## config.mk

```make
export PLATFORM = ihp-sg13g2
export DESIGN_NAME = fetch_unit_flat
export DESIGN_NICKNAME = d
export VERILOG_FILES = /design/src/rtl/cpu_types_pkg.sv /design/src/rtl/fetch_unit_if.sv /design/src/rtl/fetch_unit_next_pc.sv /design/src/rtl/fetch_unit.sv /design/src/flat_wrapper.sv
export SDC_FILE = /design/constraint.sdc
export NUM_CORES = 1
export LEC_CHECK = 0
export ABC_AREA = 0
export BUFFER_PORTS_ARGS = -buffer_cell sg13g2_buf_2
export CORE_MARGIN = 25
export CORE_UTILIZATION = 35
export DETAILED_ROUTE_END_ITERATION = 12
export GPL_TIMING_DRIVEN = 0
export HOLD_SLACK_MARGIN = 0.05
export PLACE_DENSITY = 0.66
export SKIP_CTS_REPAIR_TIMING = 1
export SYNTH_ARGS = -nofsm -noshare
export SYNTH_HDL_FRONTEND = slang
export SYNTH_SLANG_ARGS = --single-unit
```

## constraint.sdc

```tcl
create_clock -name CLK -period 3 [get_ports CLK]
set_input_delay 0.45 -clock CLK [delete_from_list [all_inputs] [get_ports CLK]]
set_output_delay 0.45 -clock CLK [all_outputs]
set_load 0.01 [all_outputs]
```

## src/rtl/cpu_types_pkg.sv

```systemverilog
// Shared CPU types for the fetch slice.
//   word_t        : 32-bit machine word used for addresses and instructions
//   pc_src_t      : next-PC select driven by the control unit
//   fetch_state_t : fetch FSM states
package cpu_types_pkg;

  localparam int WORD_W = 32;

  typedef logic [WORD_W-1:0] word_t;

  typedef enum logic [1:0] {
    PC_NEXT   = 2'b00,
    PC_BRANCH = 2'b01,
    PC_JUMP   = 2'b10,
    PC_REG    = 2'b11
  } pc_src_t;

  typedef enum logic [1:0] {
    REQ  = 2'b00,
    HOLD = 2'b01,
    HALT = 2'b10
  } fetch_state_t;

  // Sign-extend a 16-bit branch offset and turn it into a byte offset.
  function automatic word_t branch_offset(input logic [15:0] imm16);
    return {{14{imm16[15]}}, imm16, 2'b00};
  endfunction

endpackage

```

## src/rtl/fetch_unit_if.sv

```systemverilog
// Bundle of the fetch stage's bus signals: instruction-memory port and the
// control/decode handshake.
//   master : fetch_unit side (drives imem request and the latched instruction)
//   slave  : environment side (memory, control unit, register file)
interface fetch_unit_if;
  import cpu_types_pkg::*;

  // control / register-file inputs to fetch
  pc_src_t     PC_src;
  logic        PC_EN;
  logic        halt;
  logic [15:0] imm16;
  logic [25:0] jaddr;
  word_t       rs_data;

  // instruction memory port
  logic        ihit;
  word_t       imemload;
  logic        imemREN;
  word_t       imemaddr;

  // to decode / control
  word_t       instr;
  logic        instr_valid;
  word_t       pc;
  word_t       pc_plus4;
  logic        halted;

  modport master (
    input  PC_src, PC_EN, halt, imm16, jaddr, rs_data, ihit, imemload,
    output imemREN, imemaddr, instr, instr_valid, pc, pc_plus4, halted
  );

  modport slave (
    output PC_src, PC_EN, halt, imm16, jaddr, rs_data, ihit, imemload,
    input  imemREN, imemaddr, instr, instr_valid, pc, pc_plus4, halted
  );

endinterface

```

## src/rtl/fetch_unit_next_pc.sv

```systemverilog
// next_pc_calc: combinational next-PC selection.
//   pc       in  current PC
//   pc_src   in  select: PC+4, branch, jump, register
//   imm16    in  branch offset (words, signed)
//   jaddr    in  jump target (words)
//   rs_data  in  register value for jr
//   next_pc  out selected next PC (mod 2^32)
//   pc_plus4 out pc + 4
module next_pc_calc
  import cpu_types_pkg::*;
(
  input  word_t       pc,
  input  pc_src_t     pc_src,
  input  logic [15:0] imm16,
  input  logic [25:0] jaddr,
  input  word_t       rs_data,
  output word_t       next_pc,
  output word_t       pc_plus4
);

  assign pc_plus4 = pc + 32'd4;

  always_comb begin
    next_pc = pc_plus4;
    unique case (pc_src)
      PC_NEXT:   next_pc = pc_plus4;
      PC_BRANCH: next_pc = pc_plus4 + branch_offset(imm16);
      PC_JUMP:   next_pc = {pc_plus4[31:28], jaddr, 2'b00};
      // Masking keeps the PC word aligned even for a misaligned register.
      PC_REG:    next_pc = rs_data & ~32'h0000_0003;
      default:   next_pc = pc_plus4;
    endcase
  end

endmodule

```

## src/rtl/fetch_unit.sv

```systemverilog
// fetch_unit: instruction-fetch stage. Owns the PC, requests instruction
// words, latches the returned word for decode and advances the PC when the
// control unit retires the instruction.
//   CLK   in  system clock
//   nRST  in  asynchronous active-low reset
//   fif   fetch_unit_if.master (imem port, control inputs, decode outputs)
module fetch_unit
  import cpu_types_pkg::*;
#(
  parameter word_t PC_INIT = 32'h0000_0000
) (
  input logic          CLK,
  input logic          nRST,
  fetch_unit_if.master fif
);

  // The PC is always word aligned, including right after reset.
  localparam word_t PC_RST = {PC_INIT[31:2], 2'b00};

  fetch_state_t state_q, state_d;
  word_t        pc_q, pc_d;
  word_t        instr_q, instr_d;
  logic         valid_q, valid_d;
  logic         halted_q, halted_d;
  word_t        next_pc;
  word_t        pc_plus4;

  next_pc_calc u_next_pc (
    .pc       (pc_q),
    .pc_src   (fif.PC_src),
    .imm16    (fif.imm16),
    .jaddr    (fif.jaddr),
    .rs_data  (fif.rs_data),
    .next_pc  (next_pc),
    .pc_plus4 (pc_plus4)
  );

  always_ff @(posedge CLK or negedge nRST) begin
    if (!nRST) begin
      state_q  <= REQ;
      pc_q     <= PC_RST;
      instr_q  <= '0;
      valid_q  <= 1'b0;
      halted_q <= 1'b0;
    end else begin
      state_q  <= state_d;
      pc_q     <= pc_d;
      instr_q  <= instr_d;
      valid_q  <= valid_d;
      halted_q <= halted_d;
    end
  end

  always_comb begin
    state_d  = state_q;
    pc_d     = pc_q;
    instr_d  = instr_q;
    valid_d  = valid_q;
    halted_d = halted_q;
    unique case (state_q)
      // Waiting on memory; control inputs are meaningless here.
      REQ: begin
        if (fif.ihit) begin
          instr_d = fif.imemload;
          valid_d = 1'b1;
          state_d = HOLD;
        end
      end
      // Instruction latched; halt takes priority over retiring it.
      HOLD: begin
        if (fif.halt) begin
          halted_d = 1'b1;
          state_d  = HALT;
        end else if (fif.PC_EN) begin
          pc_d    = next_pc;
          valid_d = 1'b0;
          state_d = REQ;
        end
      end
      HALT: ;
      default: state_d = REQ;
    endcase
  end

  assign fif.imemREN     = (state_q == REQ);
  assign fif.imemaddr    = pc_q;
  assign fif.pc          = pc_q;
  assign fif.pc_plus4    = pc_plus4;
  assign fif.instr       = instr_q;
  assign fif.instr_valid = valid_q;
  assign fif.halted      = halted_q;

endmodule

```

## src/flat_wrapper.sv

```systemverilog
// flat-port wrapper written by rule: the top's interface ports become plain ports
module fetch_unit_flat import cpu_types_pkg::*;
#(
  parameter word_t PC_INIT = 32'h0000_0000
)
  (CLK, nRST, fif_PC_src, fif_PC_EN, fif_halt, fif_imm16, fif_jaddr, fif_rs_data, fif_ihit, fif_imemload, fif_imemREN, fif_imemaddr, fif_instr, fif_instr_valid, fif_pc, fif_pc_plus4, fif_halted);
  fetch_unit_if fif_i ();
  input logic CLK;
  input logic nRST;
  input wire logic [$bits(fif_i.PC_src)-1:0] fif_PC_src;
  input wire logic [$bits(fif_i.PC_EN)-1:0] fif_PC_EN;
  input wire logic [$bits(fif_i.halt)-1:0] fif_halt;
  input wire logic [$bits(fif_i.imm16)-1:0] fif_imm16;
  input wire logic [$bits(fif_i.jaddr)-1:0] fif_jaddr;
  input wire logic [$bits(fif_i.rs_data)-1:0] fif_rs_data;
  input wire logic [$bits(fif_i.ihit)-1:0] fif_ihit;
  input wire logic [$bits(fif_i.imemload)-1:0] fif_imemload;
  output wire logic [$bits(fif_i.imemREN)-1:0] fif_imemREN;
  output wire logic [$bits(fif_i.imemaddr)-1:0] fif_imemaddr;
  output wire logic [$bits(fif_i.instr)-1:0] fif_instr;
  output wire logic [$bits(fif_i.instr_valid)-1:0] fif_instr_valid;
  output wire logic [$bits(fif_i.pc)-1:0] fif_pc;
  output wire logic [$bits(fif_i.pc_plus4)-1:0] fif_pc_plus4;
  output wire logic [$bits(fif_i.halted)-1:0] fif_halted;
  assign fif_i.PC_src = fif_PC_src;
  assign fif_i.PC_EN = fif_PC_EN;
  assign fif_i.halt = fif_halt;
  assign fif_i.imm16 = fif_imm16;
  assign fif_i.jaddr = fif_jaddr;
  assign fif_i.rs_data = fif_rs_data;
  assign fif_i.ihit = fif_ihit;
  assign fif_i.imemload = fif_imemload;
  assign fif_imemREN = fif_i.imemREN;
  assign fif_imemaddr = fif_i.imemaddr;
  assign fif_instr = fif_i.instr;
  assign fif_instr_valid = fif_i.instr_valid;
  assign fif_pc = fif_i.pc;
  assign fif_pc_plus4 = fif_i.pc_plus4;
  assign fif_halted = fif_i.halted;
  fetch_unit #(.PC_INIT(PC_INIT)) u_core (.CLK(CLK), .nRST(nRST), .fif(fif_i));
endmodule
```

==> results of run 1 <==
[cells by family after synthesis]
family                 after synthesis  share of synthesized area [%]
buffers and inverters              166                           11.4
flip-flops                          66                           29.1
AO/OA/AOI/OAI                      179                           16.2
XOR/XNOR                            57                           7.44
other                                1                         0.0652
multiplexers                        57                           10.4
AND/OR/NAND/NOR                    314                           25.5
[power groups by stage]
stage / logic, mW / clock network (mW) / registers, mW
6_report: 0.349 / 1.17 / 1.19
4_1_cts: 0.341 / 1.18 / 1.19
2_1_floorplan: 0.184 / 0 / 1.20
5_1_grt: 0.378 / 1.22 / 1.20
3_3_place_gp: 0.322 / 0 / 1.20
3_5_place_dp: 0.339 / 0 / 1.20
[synth_stat cells, types with 10 or more instances]
master and count:
a21o_1 12, a21oi_1 48, a221oi_1 15, a22oi_1 23
and2_1 17, buf_1 92, buf_2 10, dfrbpq_1 66
inv_1 53, mux2_1 51, nand2_1 71, nand2b_1 20
nand3_1 24, nand4_1 13, nor2_1 63, nor3_1 38
nor4_1 25, o21ai_1 79, xnor2_1 45, xor2_1 12
[critical path, cell delays in order, from the launching register on]
cell      delay (ns)
dfrbpq_2        0.22
buf_16          0.09
nand4_1         0.09
buf_2           0.11
nor4_2          0.13
buf_4           0.15
buf_8           0.08
and3_2          0.15
nand4_1         0.11
buf_2           0.13
nor3_2          0.19
nand4_1         0.17
buf_4           0.12
nor2b_2         0.09
nand2_2         0.07
xor2_1          0.12
inv_2           0.06
buf_8           0.08
[layer usage]
metal / vias to the layer above / wire length [µm] / share of wire [%] / track usage, %
Metal1: 3632 / - / - / -
Metal5: - / 50 / 0.13 / 0
Metal4: 4 / 1750 / 4.5 / 0.169
Metal2: 3407 / 18300 / 47 / 21.6
Metal3: 301 / 19200 / 49 / 16.8
[through the flow]
step / power, mW / instance area [µm²] / util (%) / TNS [ns] / hold slack, ns
detailed placement: 1.54 / 13600 / 44.1 / -2.06 / 0.278
floorplan: 1.39 / 11200 / - / 0 / 0.264
global route: 2.79 / 14900 / 48.2 / -0.161 / 0.300
CTS: 2.71 / 14500 / 46.8 / -3.83 / 0.286
finish: 2.71 / 14900 / 48.2 / 0 / 0.282
global placement: 1.53 / 13200 / 42.8 / 0 / 0.274
[final timing paths]
| kind | start | endpoint | slack, ns | cells after the start |
|---|---|---|---|---|
| max | u_core.fif.imemaddr[2] | fif_pc_plus4[31] | 0.11 | 17 |
| min | u_core.fif.halted | u_core.fif.halted | 0.28 | 1 |
| max reg2reg | u_core.fif.imemaddr[2] | u_core.fif.imemaddr[29] | 0.20 | 19 |
| min reg2reg | u_core.fif.halted | u_core.fif.halted | 0.28 | 1 |
| max in group asynchronous | nRST | u_core.fif.instr[22] | 1.61 | 5 |
| min in group asynchronous | nRST | u_core.fif.imemaddr[9] | 0.56 | 2 |
[registers in the layout (all words and copies together), names as in the netlist]
register / flops
u_core.fif.imemaddr: 30
u_core.state_q: 2
u_core.fif.instr: 32
u_core.fif.halted: 1
u_core.fif.instr_valid: 1
[area by class of cell]
type	count	area [µm²]
repair buffers	326	2910
flip-flops and latches	66	3250
multi-input cells	607	6660
inverters	54	301
clock buffers	17	749
tie cells	6	43.5
fillers	1951	16000
plain buffers	107	894
clock inverters	14	76.2
==> run metrics, run 1 <==
NetSw=0.562 mW; average cell area after synthesis=13.2 µm²; Placer Congestion=0.616; FMAX=0.346 GHz; final period utilization=96.4%; endpoints failing setup=0; top cell type by total area after synthesis=dfrbpq_1; Worst Hold Class=flip-flop to flip-flop; Worst Skew=0.0191 ns; DRT Pass-1 Iters=5; Vias/cell=6.14; initial antenna violation count=0; final hold vios=0; first-pass GRT wire length=54,500 µm; Worst Path Max Fanout=8; antenna-violating nets left=0; max-fanout violation count=1; Mapped Area=11,100 µm²; max_slew headroom=69.2%; commonest non-fill, non-tap cell in the layout=buf_2; FF+latch count, synth=66; post-DP HPWL=32,300 µm; # diodes=0; register area share after synthesis=29.1%; failing checks=max-fanout violations; Pwr per Cell Area=182 nW/µm²; Root Driver=buf_8; Max Slew Vio Count=0; share of layout cells above drive strength 1=25.6%; Max IR drop VDD=7.88 mV; Vias=7,344; DP Cell Count=1,129; number of DRC markers in iteration 0=498; overall die height=228 µm; Int Pwr=2.15 mW; nets@finish=1,298; CTS sink cnt=66; Row Count=46; CTS max path bufs=2; number of port buffers=225; non-filler cells, final=1,197; unique cell type count in the Yosys netlist=39; Die Footprint=52,100 µm²; Setup WS pre-CTS=-0.278 ns; synthesized instance count=840; Synth area leaders=dfrbpq_1, mux2_1, o21ai_1, buf_1, xnor2_1; Tapcell Cnt=0; RSZ-0062 raised after global routing=yes; vias in the first global route=7,052; worst slew pin tran=0.772 ns; Min Clock Period, post-route=2.89 ns; Main synth FF type=dfrbpq_1; Clock Power Share=43.1%; core area=30,900 µm²; CTS buffer count=17; clock slew at reported path FFs=0.03 ns; DRC violations left=0; Worst Setup Path Type=flip-flop to output pin; DR WL/cell=32.8 µm; PnR worst setup slack=0.108 ns; status=complete, but fails checks; die span in x=228 µm; grt ovf=0; Pleak=1080 nW; post-synth top area share=29.1%; Worst EP required=2.55 ns; CTS tree=built; All-Layer GR Usage=9.53%; sequential share of power=44.1%; maxcap violations=0; critical path endpoint category=output pin; Worst EP arrival=2.44 ns; pin count of the biggest net entering global routing=17; Sw Share=20.7%; Initial Util=36.0%; Area Overhead vs Synth=33.8%; I/O pin cnt=244; DRT Wirelength=39,300 µm; Clk Latency, worst-skew pair=0.30 ns; Max H-tree Level=4; CP Launch Type=flip-flop; Gate power share=12.9%; Syn. warnings=1; most frequent cells in the layout=buf_2, buf_1, o21ai_1, nand2_1, inv_1
No activity file was read; power rests on OpenSTA's default activity.
==> run 2: changes to the inputs <==
--- a/config.mk
+++ b/config.mk
@@ -7,6 +7,7 @@
 export LEC_CHECK = 0
 export ABC_AREA = 0
 export BUFFER_PORTS_ARGS = -buffer_cell sg13g2_buf_2
+export CORE_ASPECT_RATIO = 0.75
 export CORE_MARGIN = 25
 export CORE_UTILIZATION = 35
 export DETAILED_ROUTE_END_ITERATION = 12
==> run 2 against run 1 <==
- the flow still finishes with violations (max-fanout violations)
- sequential power about the same
- setup slack lost 0.047 ns
- clock skew fell by 0.011 ns
- maximum frequency fell by 1.6%
- combinational power hardly changed
- via count down 3.2%
- sequential cell count did not move
- register-to-register slack worse by 0.07 ns
- critical endpoint is now fif_pc_plus4[30]
==> run metrics, run 2 (synthesis results as in run 1) <==
status=complete, but fails checks; share of layout cells above drive strength 1=25.3%; # diodes=0; Initial Util=35.9%; DRC violations left=0; final hold vios=0; Tapcell Cnt=0; pin count of the biggest net entering global routing=17; placed inst area=13,600 µm²; PnR worst setup slack=0.0613 ns; Worst Path Max Fanout=7; Finished Cell Area=14,900 µm²; Min Clock Period, post-route=2.94 ns; clock slew at reported path FFs=0.03 ns; number of port buffers=225; post-DP HPWL=32,200 µm; DRT Pass-1 Iters=4; Die Footprint=52,300 µm²; All-Layer GR Usage=9.53%; Worst EP required=2.55 ns; CTS tree=built; sequential share of power=43.8%; Worst Hold Class=flip-flop to flip-flop; Vias/cell=5.94; CTS buffer count=17; first-pass GRT wire length=55,000 µm; Setup WS pre-CTS=-0.352 ns; Area Overhead vs Synth=33.9%; CTS max path bufs=2; initial antenna violation count=0; Pwr per Cell Area=183 nW/µm²; multi-input logic area=6660 µm²; Max IR drop VDD=5.87 mV; Max H-tree Level=4; vias in the first global route=7,096; Worst Setup Path Type=flip-flop to output pin; Int Pwr=2.15 mW; sequential cell area=3250 µm²; number of flip-flops in the largest register=32; CP Launch Type=flip-flop; Max Slew Vio Count=0; Clock Power Share=43.3%; failing checks=max-fanout violations; DR WL/cell=33.0 µm; Worst EP arrival=2.49 ns; worst path cell trace=buf_16 > nand4_1 > buf_2 > nor4_2 > buf_4 > buf_8 > and3_2 > nand4_1 > buf_2 > nor3_2 > nand4_1 > buf_4 > nor2b_2 > buf_1 > xor2_1 > buf_2; Clk Latency, worst-skew pair=0.30 ns; antenna-violating nets left=0; max-fanout violation count=1; worst slew pin tran=0.669 ns; maxcap violations=0; RSZ-0062 raised after global routing=yes; Worst Skew=0.00843 ns; FMAX=0.340 GHz; die span in x=256 µm; most frequent cells in the layout=buf_2, buf_1, o21ai_1, nand2_1, inv_1; max_slew headroom=73.3%; Fill cells=1,969; Root Driver=buf_8; NetSw=0.578 mW; nets@finish=1,298; DRT Wirelength=39,500 µm; Pleak=1080 nW; endpoints failing setup=0; core area=31,000 µm²; number of DRC markers in iteration 0=584; Finished Core Util=48.1%; Vias=7,112; Gate power share=12.9%; Sw Share=21.2%; final period utilization=98.0%; grt ovf=0; I/O pin cnt=244; setup TNS=0 ns; Crit-path slowest cell=dfrbpq_2; Worst path max stage delay=0.21 ns; Row Count=40; CTS sink cnt=66; total power=2.73 mW; critical path endpoint category=output pin; commonest non-fill, non-tap cell in the layout=buf_2; Placer Congestion=0.594; overall die height=204 µm
run 2: worst max-delay path: cells and delay by family (launching register included):
family        cells  cell delay, ns
simple gates      7            0.94
xor+xnor          1            0.13
flops             1            0.21
buf+inv           8            0.90
run 2: final cells by class:
cell class | instances | area share, %
Timing Repair Buffer | 326 | 19.7
Sequential cell | 66 | 21.8
Clock buffer | 17 | 5.03
Clock inverter | 14 | 0.511
Inverter | 54 | 2.01
Tie cell | 6 | 0.292
Multi-Input combinational cell | 607 | 44.7
Buffer | 107 | 6.00
run 2: layer usage:
layer / track usage [%] / wire [µm]
Metal2: 21.8 / 19300
Metal3: 16.8 / 19000
Metal4: 0.00831 / 1100
Metal5: 0 / 75
run 2: worst paths after layout:
| check | startpoint | end | cells past startpoint | slack [ns] |
|---|---|---|---|---|
| worst max register to register | u_core.fif.imemaddr[3] | u_core.fif.imemaddr[31] | 22 | 0.13 |
| min in group asynchronous | nRST | u_core.fif.instr[28] | 1 | 0.35 |
| worst max-delay path | u_core.fif.imemaddr[3] | fif_pc_plus4[30] | 16 | 0.06 |
| worst min register to register | u_core.fif.halted | u_core.fif.halted | 1 | 0.28 |
| worst min-delay path | u_core.fif.halted | u_core.fif.halted | 1 | 0.28 |
| max in group asynchronous | nRST | u_core.fif.instr[23] | 4 | 1.71 |
run 2: metrics by stage:
step           instances  hold slack (ns)
6_report            1197            0.283
5_1_grt             1197            0.308
4_1_cts             1159            0.289
3_5_place_dp        1128            0.280
3_3_place_gp        1070            0.278
2_1_floorplan        845            0.264
run 2: power by group through the flow:
stage | sequential [mW] | clock (mW) | combinational, mW
6_report | 1.20 | 1.18 | 0.352
3_5_place_dp | 1.20 | 0 | 0.338
5_1_grt | 1.20 | 1.23 | 0.382
4_1_cts | 1.19 | 1.19 | 0.341
2_1_floorplan | 1.20 | 0 | 0.184
3_3_place_gp | 1.20 | 0 | 0.321
